[config.mk]
export PLATFORM = asap7
export DESIGN_NAME = memory_burst_ctrl
export DESIGN_NICKNAME = d
export VERILOG_FILES = /design/src/rtl/memory_burst_ctrl.sv
export SDC_FILE = /design/constraint.sdc
export NUM_CORES = 1
export LEC_CHECK = 0
export BUFFER_PORTS_ARGS = -buffer_cell BUFx2_ASAP7_75t_R
export CORE_ASPECT_RATIO = 1.1
export CORE_MARGIN = 1.2
export CORE_UTILIZATION = 50
export CORNER = BC
export DETAILED_ROUTE_END_ITERATION = 6
export GPL_TIMING_DRIVEN = 0
export HOLD_SLACK_MARGIN = 5.0
export MAX_ROUTING_LAYER = M5
export PLACE_DENSITY = 0.76
export SLEW_MARGIN = 20
export SYNTH_ARGS = -nofsm -noshare
export SYNTH_HDL_FRONTEND = slang
export SYNTH_SLANG_ARGS = --single-unit
[constraint.sdc]
# times in ps, capacitances in fF
create_clock -name clk -period 330 [get_ports clk]
set_input_delay 33 -clock clk [delete_from_list [all_inputs] [get_ports clk]]
set_output_delay 33 -clock clk [all_outputs]
set_load 1 [all_outputs]
[src/rtl/memory_burst_ctrl.sv]
// memory_burst_ctrl
//   Burst access controller for an 8x8 synchronous memory. It accepts one
//   request at a time over a valid/ready handshake. Write bursts stream
//   beats straight into the memory. Read bursts issue addresses
//   back-to-back, and the returning words pass through a 2-entry skid
//   buffer so that downstream backpressure never drops a word.
//
// Ports
//   clk, reset          rising-edge clock, synchronous active-high reset
//   req_*               burst request (write flag, start address, beats-1)
//   wr_valid/ready/data write beat stream into the controller
//   rd_valid/ready/data read beat stream out of the controller
//   busy                high whenever a burst is in progress
//   mem_*               connection to the memory (registered read data)
module memory_burst_ctrl #(
    parameter int ADDR_W = 3,
    parameter int DATA_W = 8,
    parameter int LEN_W  = 3
) (
    input  logic              clk,
    input  logic              reset,
    input  logic              req_valid,
    output logic              req_ready,
    input  logic              req_write,
    input  logic [ADDR_W-1:0] req_addr,
    input  logic [LEN_W-1:0]  req_len,
    input  logic              wr_valid,
    output logic              wr_ready,
    input  logic [DATA_W-1:0] wr_data,
    output logic              rd_valid,
    input  logic              rd_ready,
    output logic [DATA_W-1:0] rd_data,
    output logic              busy,
    output logic [ADDR_W-1:0] mem_addr,
    output logic [DATA_W-1:0] mem_data_in,
    output logic              mem_write_enable,
    input  logic [DATA_W-1:0] mem_data_out
);

    typedef enum logic [1:0] {IDLE, WRITE, READ, DRAIN} state_t;

    state_t            state;
    logic [ADDR_W-1:0] cur_addr;
    logic [ADDR_W-1:0] addr_hold;
    logic [LEN_W-1:0]  len_q;
    logic [LEN_W-1:0]  beat_cnt;
    logic              inflight;
    logic [DATA_W-1:0] skid [2];
    logic              rd_ptr;
    logic              wr_ptr;
    logic [1:0]        count;

    logic              pop;
    logic              push;
    logic              issue;
    logic              last_beat;
    logic [2:0]        occupancy;

    // The memory returns data one cycle after an address is issued, so the
    // in-flight beat already has a reserved slot. We issue only when the
    // buffer plus that reserved slot, less any word leaving this cycle,
    // stays below two entries.
    assign pop       = (count != 2'd0) && rd_ready;
    assign push      = inflight;
    assign occupancy = 3'(count) + 3'(inflight);
    assign issue     = (state == READ) && (occupancy < (3'd2 + 3'(pop)));
    assign last_beat = (beat_cnt == len_q);

    assign req_ready = (state == IDLE);
    assign wr_ready  = (state == WRITE);
    assign busy      = (state != IDLE);
    assign rd_valid  = (count != 2'd0);
    assign rd_data   = skid[rd_ptr];

    // A write beat goes straight to the memory. Reset masks write enable so
    // that a beat presented during a reset cycle is never stored.
    assign mem_write_enable = (state == WRITE) && wr_valid && !reset;
    assign mem_data_in      = (state == WRITE) ? wr_data : '0;

    // The address bus follows cur_addr while streaming. Otherwise it holds
    // the last address it presented.
    assign mem_addr = ((state == WRITE) || issue) ? cur_addr : addr_hold;

    // Controller state, burst bookkeeping and skid buffer.
    always_ff @(posedge clk) begin
        if (reset) begin
            state     <= IDLE;
            cur_addr  <= '0;
            addr_hold <= '0;
            len_q     <= '0;
            beat_cnt  <= '0;
            inflight  <= 1'b0;
            skid[0]   <= '0;
            skid[1]   <= '0;
            rd_ptr    <= 1'b0;
            wr_ptr    <= 1'b0;
            count     <= 2'd0;
        end else begin
            addr_hold <= mem_addr;
            inflight  <= issue;

            if (push) begin
                skid[wr_ptr] <= mem_data_out;
                wr_ptr       <= ~wr_ptr;
            end
            if (pop) begin
                rd_ptr <= ~rd_ptr;
            end
            count <= count + 2'(push) - 2'(pop);

            case (state)
                IDLE: begin
                    if (req_valid) begin
                        cur_addr <= req_addr;
                        len_q    <= req_len;
                        beat_cnt <= '0;
                        state    <= req_write ? WRITE : READ;
                    end
                end
                WRITE: begin
                    if (wr_valid) begin
                        cur_addr <= cur_addr + ADDR_W'(1);
                        beat_cnt <= beat_cnt + LEN_W'(1);
                        if (last_beat) begin
                            state <= IDLE;
                        end
                    end
                end
                READ: begin
                    if (issue) begin
                        cur_addr <= cur_addr + ADDR_W'(1);
                        beat_cnt <= beat_cnt + LEN_W'(1);
                        if (last_beat) begin
                            state <= DRAIN;
                        end
                    end
                end
                DRAIN: begin
                    // Leave DRAIN once the final word has been handed downstream.
                    if (!inflight && ((count == 2'd0) || ((count == 2'd1) && pop))) begin
                        state <= IDLE;
                    end
                end
                default: state <= IDLE;
            endcase
        end
    end

endmodule

# After elaboration in Yosys (flattened, before gate mapping)
# Memory sizes are Yosys's and may differ from the RTL's. A register that Yosys moved wholly into a read port is not among the register bits.
# Index checks and enable logic that the tools add are counted.
# Widths: inputs -> output; s select.
[op_classes]
bitwise = 2
shift = 0
mux = 28
addsub = 6
eq_ne = 11
n_reduce_logical = 19
magnitude_cmp = 1
multipliers = 0
n_div = 0
[op_table]
columns = ["cell", "n"]
rows = [
  ["$mux 3", 7],
  ["$pmux 3 s3", 2],
  ["$mux 8", 2],
  ["$mux 2", 7],
  ["$ne 2x2->1 const B", 5],
  ["$mux 1", 9],
  ["$pmux 2 s4", 1],
  ["$reduce_or 8->1", 1],
  ["$add 3x1->3 const B", 2],
  ["$logic_and 1x1->1", 6],
  ["$reduce_and 6->1", 1],
  ["$eq 2x1->1 const B", 2],
  ["$eq 2x2->1 const B", 2],
  ["$logic_not 2->1", 2],
  ["$reduce_and 4->1", 1],
  ["$reduce_bool 2->1", 2],
  ["$add 2x1->3", 1],
  ["$add 2x1->3 const A", 1],
  ["$eq 3x3->1", 1],
  ["$lt 3x3->1", 1],
  ["$reduce_bool 3->1", 1],
  ["$add 2x1->2", 1],
  ["$logic_not 1->1", 2],
  ["$logic_or 1x1->1", 2],
  ["other kinds (4)", 5],
]
[totals]
latchBits = 0
n_memories = 1
elab_cells = 77
reg_bits = 19
mem_bits_ro = 0
ramBits = 16
[mem_list]
columns = ["name", "depth", "word_bits", "read_ports", "rd_ports_with_merged_regs", "write_ports", "line", "source"]
rows = [
  ["skid", 2, 8, 1, 1, 2, "48", "logic [DATA_W-1:0] skid [2];"],
]

# Longest topological paths before layout
# Gate-level depths: netlist of the first run.
[depth]
depth_word = 7
depth_mapped = 7
ltp_nobuf = 5

# Least setup slack after synthesis of the first run
# No wires, ideal clock.
[synth_timing]
kind = "reg2out"
start = "register count[0]"
end = "output port mem_addr[0]"
setup_slack_ps = 139.8
path_stages_with_launch = 7
arrival_ps = 157.2
path_cell_list = "DFFHQNx1 > OA21x2 > OA21x2 > AO21x1 > BUFx2 > NAND2x1 > OA21x2"
[synth_via]
elab_chain_len = 7
word_cells_on_any_way = 8
cone_classes = "add/sub (2); order compare (1); mux (1); reduce/logical (4)"
[synth_lines]
columns = ["element", "line", "source"]
rows = [
  ["from (decl)", "51", "logic [1:0] count;"],
  ["from (signal assigned)", "109", "count <= count + 2'(push) - 2'(pop);"],
  ["$reduce_bool 2->1", "63", "assign pop = (count != 2'd0) && rd_ready;"],
  ["$logic_and 1x1->1", "63", ""],
  ["$add 2x1->3", "66", "assign issue = (state == READ) && (occupancy < (3'd2 + 3'(pop)));"],
  ["$lt 3x3->1 *", "66", ""],
  ["$logic_and 1x1->1 *", "66", ""],
  ["$logic_or 1x1->1 *", "82", "assign mem_addr = ((state == WRITE) || issue) ? cur_addr : addr_hold;"],
  ["$mux 3 *", "82", ""],
  ["to (decl)", "34", "output logic [ADDR_W-1:0] mem_addr,"],
]
# Every way passes the cells marked *; elsewhere a longest branch is shown, timed or not.

# Worst setup path in the final report of the first run
# Same ends and word-level chain as after synthesis.

==> flow_summary.json, run 1 <==
{
  "globalRouteOverflowTotal": 0,
  "grt_pass1_wl_um": 852,
  "viasPerCell": 6.302,
  "vias": 2105,
  "power_per_cell_area_nw_per_um2": 13550,
  "gp_congestion": 0.5550,
  "mostFrequentLayoutCells": "71 x BUFx2, 36 x DFFHQNx1, 27 x NAND2x1, 26 x OA211x2, 21 x OA21x2",
  "dieWidth_um": 9.515,
  "final_common_cell": "BUFx2",
  "synth.area.top_cells": "DFFHQNx1 38%, OA211x2 11%, NAND2x1 8.5%, OA21x2 7.7%, AND3x1 6.0%",
  "async_flop_share_pct": 0,
  "vdd.ir_drop.worst_v": 0.002487,
  "regArea_um2": 10.50,
  "cp_max_fo": 10,
  "rows": 28,
  "ctsHtreeMaxLevel": 2,
  "drc": 0,
  "finalSetupViolCount": 0,
  "dp_hpwl_um": 396.7,
  "fin_crit_sh_pct": 77.62,
  "yosys.area.top_type_share_pct": 37.70,
  "grt_max_degree": 11,
  "core_area_um2": 53.07,
  "track_usage_pct": 8.923,
  "cap_viol_max_count": 0,
  "hold_violations": 0,
  "nets": 305,
  "num_antenna_cells": 0,
  "drtPass1Iterations": 2,
  "cts.clk_slew.worst_paths_ps": 24,
  "grt_pass1_vias": 1996,
  "die_height_um": 10.23,
  "leakagePower_nw": 21.58,
  "dp_cells": 325,
  "wl_per_cell_um": 1.542,
  "cts_buffer_depth": 2,
  "hold_class": "input port to flop",
  "relSlewSlack_pct": 82.86,
  "min_period_ps": 256.1,
  "port_buffers": 51,
  "synth_flop_cell": "DFFHQNx1",
  "critPathLaunchType": "flop",
  "seq_area_frac_synth_pct": 37.70,
  "clock_latency_ps": 38,
  "status": "finished clean",
  "area_delta_synth_final_pct": 21.73,
  "crit_type": "flop to primary output",
  "fin_skew_ps": 2.774,
  "syn_inst": 218,
  "nFillCells": 316,
  "crit_path_end_kind": "primary output",
  "die_area_um2": 97.31,
  "critical_path_arrival_ps": 223,
  "cts_sinks": 36,
  "critical_path_required_ps": 297,
  "fmax_mhz": 3904,
  "syn_nets": 246,
  "wirelength_um": 515,
  "fin_cells": 334,
  "yosysUniqueCellTypes": 27,
  "fin_setup_tns_ps": 0,
  "ant_nets": 0,
  "slew_violations": 0,
  "cts_resized": 0,
  "worst-r2r-setup-slack_ps": 145,
  "cts_hold_buffers": 1,
  "tritoncts": "done",
  "multi_input_area_um2": 15.16,
  "cts-root-buf": "BUFx2",
  "ys_ff_latch": 36,
  "yosys.area.top_type": "DFFHQNx1",
  "ys_warn_count": 1,
  "cts_made_buffers": 5,
  "drive_gt1_share_pct": 50.00,
  "worst_pin_slew_ps": 54.86,
  "rsz0062_at_grt": "no",
  "cts_setup_buffers": 0,
  "drt_iter0_markers": 35,
  "synth_area_per_cell_um2": 0.1277,
  "initial_core_util_pct": 52.47,
  "synth_area_um2": 27.85,
  "num_io_pins": 52
}
==> cell families (layout without fill, tap and decap cells) <==
kind of cell	count (synthesis)	in the layout	share of synthesized area, %
and+or+nand+nor	73	73	23.25
AOI/OAI and AO/OA	66	66	27.17
xor gates and xnor gates	7	7	4.031
DFF	36	36	37.70
buffers and inverters	36	96	7.853
==> per-layer routing <==
| layer | wire (um) | track usage (%) |
|---|---|---|
| M7 | 0 | - |
| M6 | 0 | - |
| M5 | 34 | 2.988 |
| M4 | 37 | 2.210 |
| M3 | 246 | 14.04 |
| M2 | 197 | 14.11 |
==> worst max-delay path, cell delays in order, from the launching register on <==
cell	delay, ps
DFFHQNx1	52
OA21x2	23
OA21x2	24
AO21x1	18
BUFx2	23
NAND2x1	13
OA21x2	17
BUFx2	13
==> report_power, final <==
| group | total [mW] | switching [mW] | leakage, nW | internal, mW |
|---|---|---|---|---|
| Sequential | 0.200 | 0.0118 | 5.89 | 0.188 |
| Clock | 0.0892 | 0.0538 | 0.391 | 0.0354 |
| Combinational | 0.170 | 0.0789 | 15.3 | 0.0911 |
| Total | 0.459 | 0.144 | 21.6 | 0.315 |
==> state kept, by name, indices dropped and copies added (netlist names), named ones only <==
| name | cells |
|---|---|
| len_q | 3 |
| count | 2 |
| state | 2 |
| inflight | 1 |
| cur_addr | 3 |
| skid | 16 |
| rd_ptr | 1 |
| wr_ptr | 1 |
| beat_cnt | 3 |
| addr_hold | 3 |
==> per-stage QoR <==
| stage | power, mW | hold slack (ps) | setup WS, ps | utilization [%] | instance area (um2) |
|---|---|---|---|---|---|
| after floorplan | 0.3377 | 28.26 | 139.8 | - | 27.85 |
| after global placement | 0.3766 | 46.49 | 115.3 | 62.55 | 33.20 |
| after detailed placement | 0.3774 | 46.75 | 115.4 | 62.55 | 33.20 |
| after CTS | 0.4613 | 11.75 | 72.95 | 63.87 | 33.90 |
| after global routing | 0.4744 | 10.32 | 63.67 | 63.87 | 33.90 |
| final | 0.4593 | 12.96 | 73.87 | 63.87 | 33.90 |
==> worst paths after layout <==
kind / from / cells after the start / to
worst max-delay path: count[0]$_SDFF_PP0_ / 7 / mem_addr[0]
worst min-delay path: req_len[2] / 2 / len_q[2]$_SDFFE_PP0P_
worst max register to register: count[0]$_SDFF_PP0_ / 6 / beat_cnt[2]$_SDFFE_PP0P_
worst min register to register: rd_ptr$_SDFFE_PP0P_ / 2 / flop
==> cells in the mapped netlist, drive strengths merged (3+ instances only) <==
cell type	count
AND2	6
AND3	19
AO21	5
AOI21	6
BUF	15
DFFHQN	36
INV	21
NAND2	27
NOR2	8
OA21	21
OA211	26
OAI21	3
OR3	10
XNOR2	5
==> area by class of cell <==
cell class | count | share of cell area (%)
Buffer | 15 | 3.699
Clock buffer | 8 | 1.849
Inverter | 21 | 2.753
Multi-Input combinational cell | 146 | 44.73
Sequential cell | 36 | 30.97
Tap cell | 56 | 4.817
Timing Repair Buffer | 52 | 11.18
Note: power is estimated with default switching activity, not from simulation.
==> run 2: changes to the inputs <==
==> constraint.sdc (replaced) <==
# times in ps, capacitances in fF
create_clock -name clk -period 267 [get_ports clk]
set_input_delay 26.7 -clock clk [delete_from_list [all_inputs] [get_ports clk]]
set_output_delay 26.7 -clock clk [all_outputs]
set_load 1 [all_outputs]
==> run 2 against run 1 <==
Compared with the run above:
- non-clock buffer count rose by 3
- final area is 0.65% higher
- routed wire length increased by 0.58%
- clock skew down 0.20 ps
- combinational power increased by 24%
- clock power increased by 23%
- utilization increased by 0.41 points
- first-iteration DRC count unchanged
- flip-flop and latch count did not move
- die area is the same
- critical path depth unchanged
- largest power group unchanged
==> flow_summary.json, run 2 (synthesis gave the netlist of run 1 again) <==
{
  "r2r-start": "count[0]$_SDFF_PP0_",
  "viasPerCell": 6.237,
  "wirelength_um": 518,
  "rows": 28,
  "grt_max_degree": 11,
  "cts-root-buf": "BUFx2",
  "cts_made_buffers": 5,
  "power_per_cell_area_nw_per_um2": 16660,
  "rsz0062_at_grt": "no",
  "final_cell_area_um2": 34.12,
  "tritoncts": "done",
  "clock_latency_ps": 37,
  "fin_crit_sh_pct": 93.49,
  "cts_setup_buffers": 0,
  "grt_pass1_wl_um": 852,
  "min_period_ps": 249.6,
  "cts_sinks": 36,
  "dp_hpwl_um": 396.7,
  "final_common_cell": "BUFx2",
  "crit_type": "flop to primary output",
  "num_io_pins": 52,
  "finalSetupViolCount": 0,
  "wl_m2_um": 197,
  "fin_skew_ps": 2.579,
  "regMostFlops": "skid",
  "core_area_um2": 53.07,
  "m4_length_um": 38,
  "timing.final.ws_setup_ps": 17.37,
  "leakagePower_nw": 21.71,
  "wl_per_cell_um": 1.537,
  "drt_iter0_markers": 35,
  "die_area_um2": 97.31,
  "vdd.ir_drop.worst_v": 0.003073,
  "ant_nets": 0,
  "dp_slack_ps": 62.50,
  "vias": 2102,
  "worst_pin_slew_ps": 54.91,
  "die_height_um": 10.23,
  "crit_path_end_kind": "primary output",
  "min-delay-start": "mem_data_out[5]",
  "drtPass1Iterations": 2,
  "relSlewSlack_pct": 82.84,
  "post-route-util_pct": 64.29,
  "drive_gt1_share_pct": 50.53,
  "mostFrequentLayoutCells": "74 x BUFx2, 36 x DFFHQNx1, 27 x NAND2x1, 26 x OA211x2, 21 x OA21x2",
  "dr_wl_m3_um": 248,
  "initial_core_util_pct": 52.47,
  "critPathLaunchType": "flop",
  "cts.clk_slew.worst_paths_ps": 24,
  "status": "finished clean",
  "critical_path_required_ps": 240,
  "nets": 308,
  "placed_cell_area_um2": 33.20,
  "port_buffers": 51,
  "cts_resized": 0,
  "hold_violations": 0,
  "globalRouteOverflowTotal": 0,
  "track_usage_pct": 8.923,
  "fmax_mhz": 4006,
  "crit_start": "count[0]$_SDFF_PP0_",
  "hold_class": "input port to flop",
  "cp_max_fo": 10,
  "ctsHtreeMaxLevel": 2,
  "slew_violations": 0,
  "critical_path_arrival_ps": 223,
  "grt_pass1_vias": 1996,
  "area_delta_synth_final_pct": 22.51,
  "fin_setup_tns_ps": 0,
  "drc": 0,
  "nFillCells": 316,
  "dieWidth_um": 9.515,
  "num_antenna_cells": 0,
  "cap_viol_max_count": 0,
  "gp_congestion": 0.5550,
  "largest_reg_flops": 16,
  "cts_buffer_depth": 2
}
## run 2: cell types whose count changed in the layout (fill, tap and decap cells not counted)
| cell | delta |
|---|---|
| BUFx2 | +3 |
## run 2: critical path: stages (launching register included)
cell and delay, ps:
DFFHQNx1 52, OA21x2 23, OA21x2 24, AO21x1 18, BUFx2 23, NAND2x1 13, OA21x2 17, BUFx2 13
## run 2: area by class of cell
cell class | count | area (um2) | area share [%]
plain buffers | 15 | 1.254 | 3.675
well taps | 56 | 1.633 | 4.786
inverters | 21 | 0.9331 | 2.735
flip-flops and latches | 36 | 10.50 | 30.77
repair buffers | 55 | 4.010 | 11.75
multi-input cells | 146 | 15.16 | 44.44
clock buffers | 8 | 0.6269 | 1.838
## run 2: metal layers
| layer | share of wire (%) | track usage [%] | up-vias |
|---|---|---|---|
| M1 | - | - | 872 |
| M2 | 38 | 14.11 | 1091 |
| M3 | 48 | 14.04 | 101 |
| M4 | 7.3 | 2.210 | 38 |
| M5 | 6.4 | 2.988 | 0 |
| M6 | 0 | - | 0 |
| M7 | 0 | - | - |
## run 2: metrics by stage
stage	power, mW	instances	hold slack (ps)
5_1_grt	0.5876	337	5.415
3_3_place_gp	0.4654	325	40.19
3_5_place_dp	0.4664	325	40.45
6_report	0.5683	337	8.033
4_1_cts	0.5701	334	5.452
2_1_floorplan	0.4173	218	21.96
## run 2: worst paths after layout
kind,to,slack (ps),cells after the start
setup / recovery,mem_addr[0],17,7
hold / removal,skid[0][5]$_SDFFCE_PN0P_,8,2
setup reg to reg,beat_cnt[2]$_SDFFE_PP0P_,82,6
hold reg to reg,flop,52,2
## run 2: timing repair
item | CTS | global route
hold buffers | 1 | 3
hold endpoints to repair | 1 | 3
setup endpoints to repair | 0 | 0
## run 2: report_power, final
group	leakage, nW	internal (mW)	switching (mW)
clock network	0.391	0.0437	0.0662
registers	5.89	0.233	0.0146
logic	15.4	0.113	0.0978
total	21.7	0.390	0.179
==> run 3: changes to the inputs <==
--- a/config.mk
+++ b/config.mk
@@ -15,6 +15,7 @@
 export HOLD_SLACK_MARGIN = 5.0
 export MAX_ROUTING_LAYER = M5
 export PLACE_DENSITY = 0.76
+export RECOVER_POWER = 100
 export SLEW_MARGIN = 20
 export SYNTH_ARGS = -nofsm -noshare
 export SYNTH_HDL_FRONTEND = slang
==> run 3 against run 2 <==
Compared with the run above:
- hold slack hardly changed
- highest routed layer unchanged
- critical endpoint unchanged
- via count grew 0.33%
- non-clock buffer count did not move
- fmax hardly changed
- combinational power is 2% lower
- sequential power is essentially flat
- total power fell by 1.0%
- register-to-register slack lost 17 ps
- first-iteration DRC count fell by 14%
- clock power barely moved
- largest power group unchanged
- final area down 0.64%
- count of clock-buffer cells in the layout unchanged
==> flow_summary.json, run 3 (synthesis gave the netlist of run 1 again) <==
{
  "die_height_um": 10.23,
  "dieWidth_um": 9.515,
  "worst-r2r-setup-slack_ps": 65,
  "nFillCells": 318,
  "hold_violations": 0,
  "clock_latency_ps": 37,
  "grt_max_degree": 11,
  "r2r-start": "state[0]$_SDFFE_PP0P_",
  "gp_congestion": 0.5550,
  "drc": 0,
  "viasPerCell": 6.258,
  "hold_class": "input port to flop",
  "tritoncts": "done",
  "fmax_mhz": 4004,
  "wl_per_cell_um": 1.540,
  "die_area_um2": 97.31,
  "rows": 28,
  "track_usage_pct": 8.923,
  "fin_skew_ps": 2.601,
  "area_delta_synth_final_pct": 21.73,
  "power_per_cell_area_nw_per_um2": 16600,
  "min-delay-start": "mem_data_out[5]",
  "num_antenna_cells": 0,
  "crit_chain": "OA21x2 > OA21x2 > AO21x1 > BUFx2 > NAND2x1 > OA21x2 > BUFx2",
  "drt_iter0_markers": 30,
  "cts.clk_slew.worst_paths_ps": 24,
  "drtPass1Iterations": 2,
  "cts-root-buf": "BUFx2",
  "final_common_cell": "BUFx2",
  "critical_path_arrival_ps": 223,
  "largest_reg_flops": 16,
  "vdd.ir_drop.worst_v": 0.003070,
  "cts_buffer_depth": 2,
  "power.total_mw": 0.5626,
  "grt_pass1_vias": 1996,
  "cp_max_fo": 10,
  "slew_violations": 0,
  "ant_nets": 0,
  "cp_common_cell": "OA21x2",
  "num_io_pins": 52,
  "min_period_ps": 249.7,
  "globalRouteOverflowTotal": 0,
  "cts_resized": 0,
  "relSlewSlack_pct": 82.85,
  "fin_setup_tns_ps": 0,
  "critical_path_required_ps": 240,
  "ctsHtreeMaxLevel": 2,
  "finalSetupViolCount": 0,
  "grt_pass1_wl_um": 852,
  "status": "finished clean",
  "dp_hpwl_um": 396.7,
  "critPathLaunchType": "flop",
  "cp_top_family": "compound AO/OA/AOI/OAI gates",
  "cts_made_buffers": 5,
  "slowest_stage": "DFFHQNx1",
  "port_buffers": 51,
  "wirelength_um": 519,
  "nets": 308,
  "drive_gt1_share_pct": 50.53,
  "worst_pin_slew_ps": 54.89,
  "cts_sinks": 36,
  "regMostFlops": "skid",
  "fin_crit_sh_pct": 93.54,
  "crit_type": "flop to primary output",
  "crit_buf_inv": 2,
  "crit_path_end_kind": "primary output",
  "vias": 2109,
  "initial_core_util_pct": 52.47,
  "rsz0062_at_grt": "no",
  "mostFrequentLayoutCells": "77 x BUFx2, 36 x DFFHQNx1, 27 x NAND2x1, 26 x OA211x2, 21 x OA21x2",
  "crit_start": "count[0]$_SDFF_PP0_",
  "leakagePower_nw": 21.34,
  "cap_viol_max_count": 0,
  "core_area_um2": 53.07,
  "cpPeakStageDelay_ps": 52
}
-- run 3: through the flow --
stage / instance area [um2] / instances / util [%] / hold WS (ps) / setup slack [ps]
CTS: 33.90 / 334 / 63.87 / 5.452 / 16.25
finish: 33.90 / 337 / 63.87 / 8.016 / 17.26
floorplan: 27.85 / 218 / - / 21.96 / 83.06
global placement: 33.20 / 325 / 62.55 / 40.19 / 61.54
detailed placement: 33.20 / 325 / 62.55 / 40.45 / 62.50
global route: 33.90 / 337 / 63.87 / 5.415 / 6.966
-- run 3: timing repair --
| action | in CTS | in global routing |
|---|---|---|
| hold buffers | 1 | 3 |
| setup buffers | 0 | 0 |
| hold endpoints to repair | 1 | 3 |
-- run 3: area by class of cell --
type                       count  area, um2  area share, %
sequential                    36      10.50          30.97
multi-input combinational    146      15.10          44.56
tap                           56      1.633          4.817
inverter                      21     0.9331          2.753
clock buffer                   8     0.6269          1.849
buffer                        15      1.094          3.226
timing repair buffer          55      4.010          11.83
-- run 3: worst paths after layout --
kind | end | cells after the start
setup / recovery | mem_addr[0] | 7
hold / removal | skid[0][5]$_SDFFCE_PN0P_ | 2
setup reg to reg | beat_cnt[2]$_SDFFE_PP0P_ | 7
hold reg to reg | flop | 2
-- run 3: where the power goes --
group	switching [mW]	leakage (nW)	internal, mW
Combinational	0.0972	15.1	0.109
Clock	0.0662	0.391	0.0437
Sequential	0.0142	5.89	0.233
-- run 3: layer usage --
| metal | up-vias | track usage [%] | wire length, um |
|---|---|---|---|
| M7 | - | - | 0 |
| M3 | 99 | 14.04 | 249 |
| M1 | 872 | - | - |
| M6 | 0 | - | 0 |
| M5 | 0 | 2.988 | 33 |
| M2 | 1100 | 14.11 | 199 |
| M4 | 38 | 2.210 | 37 |
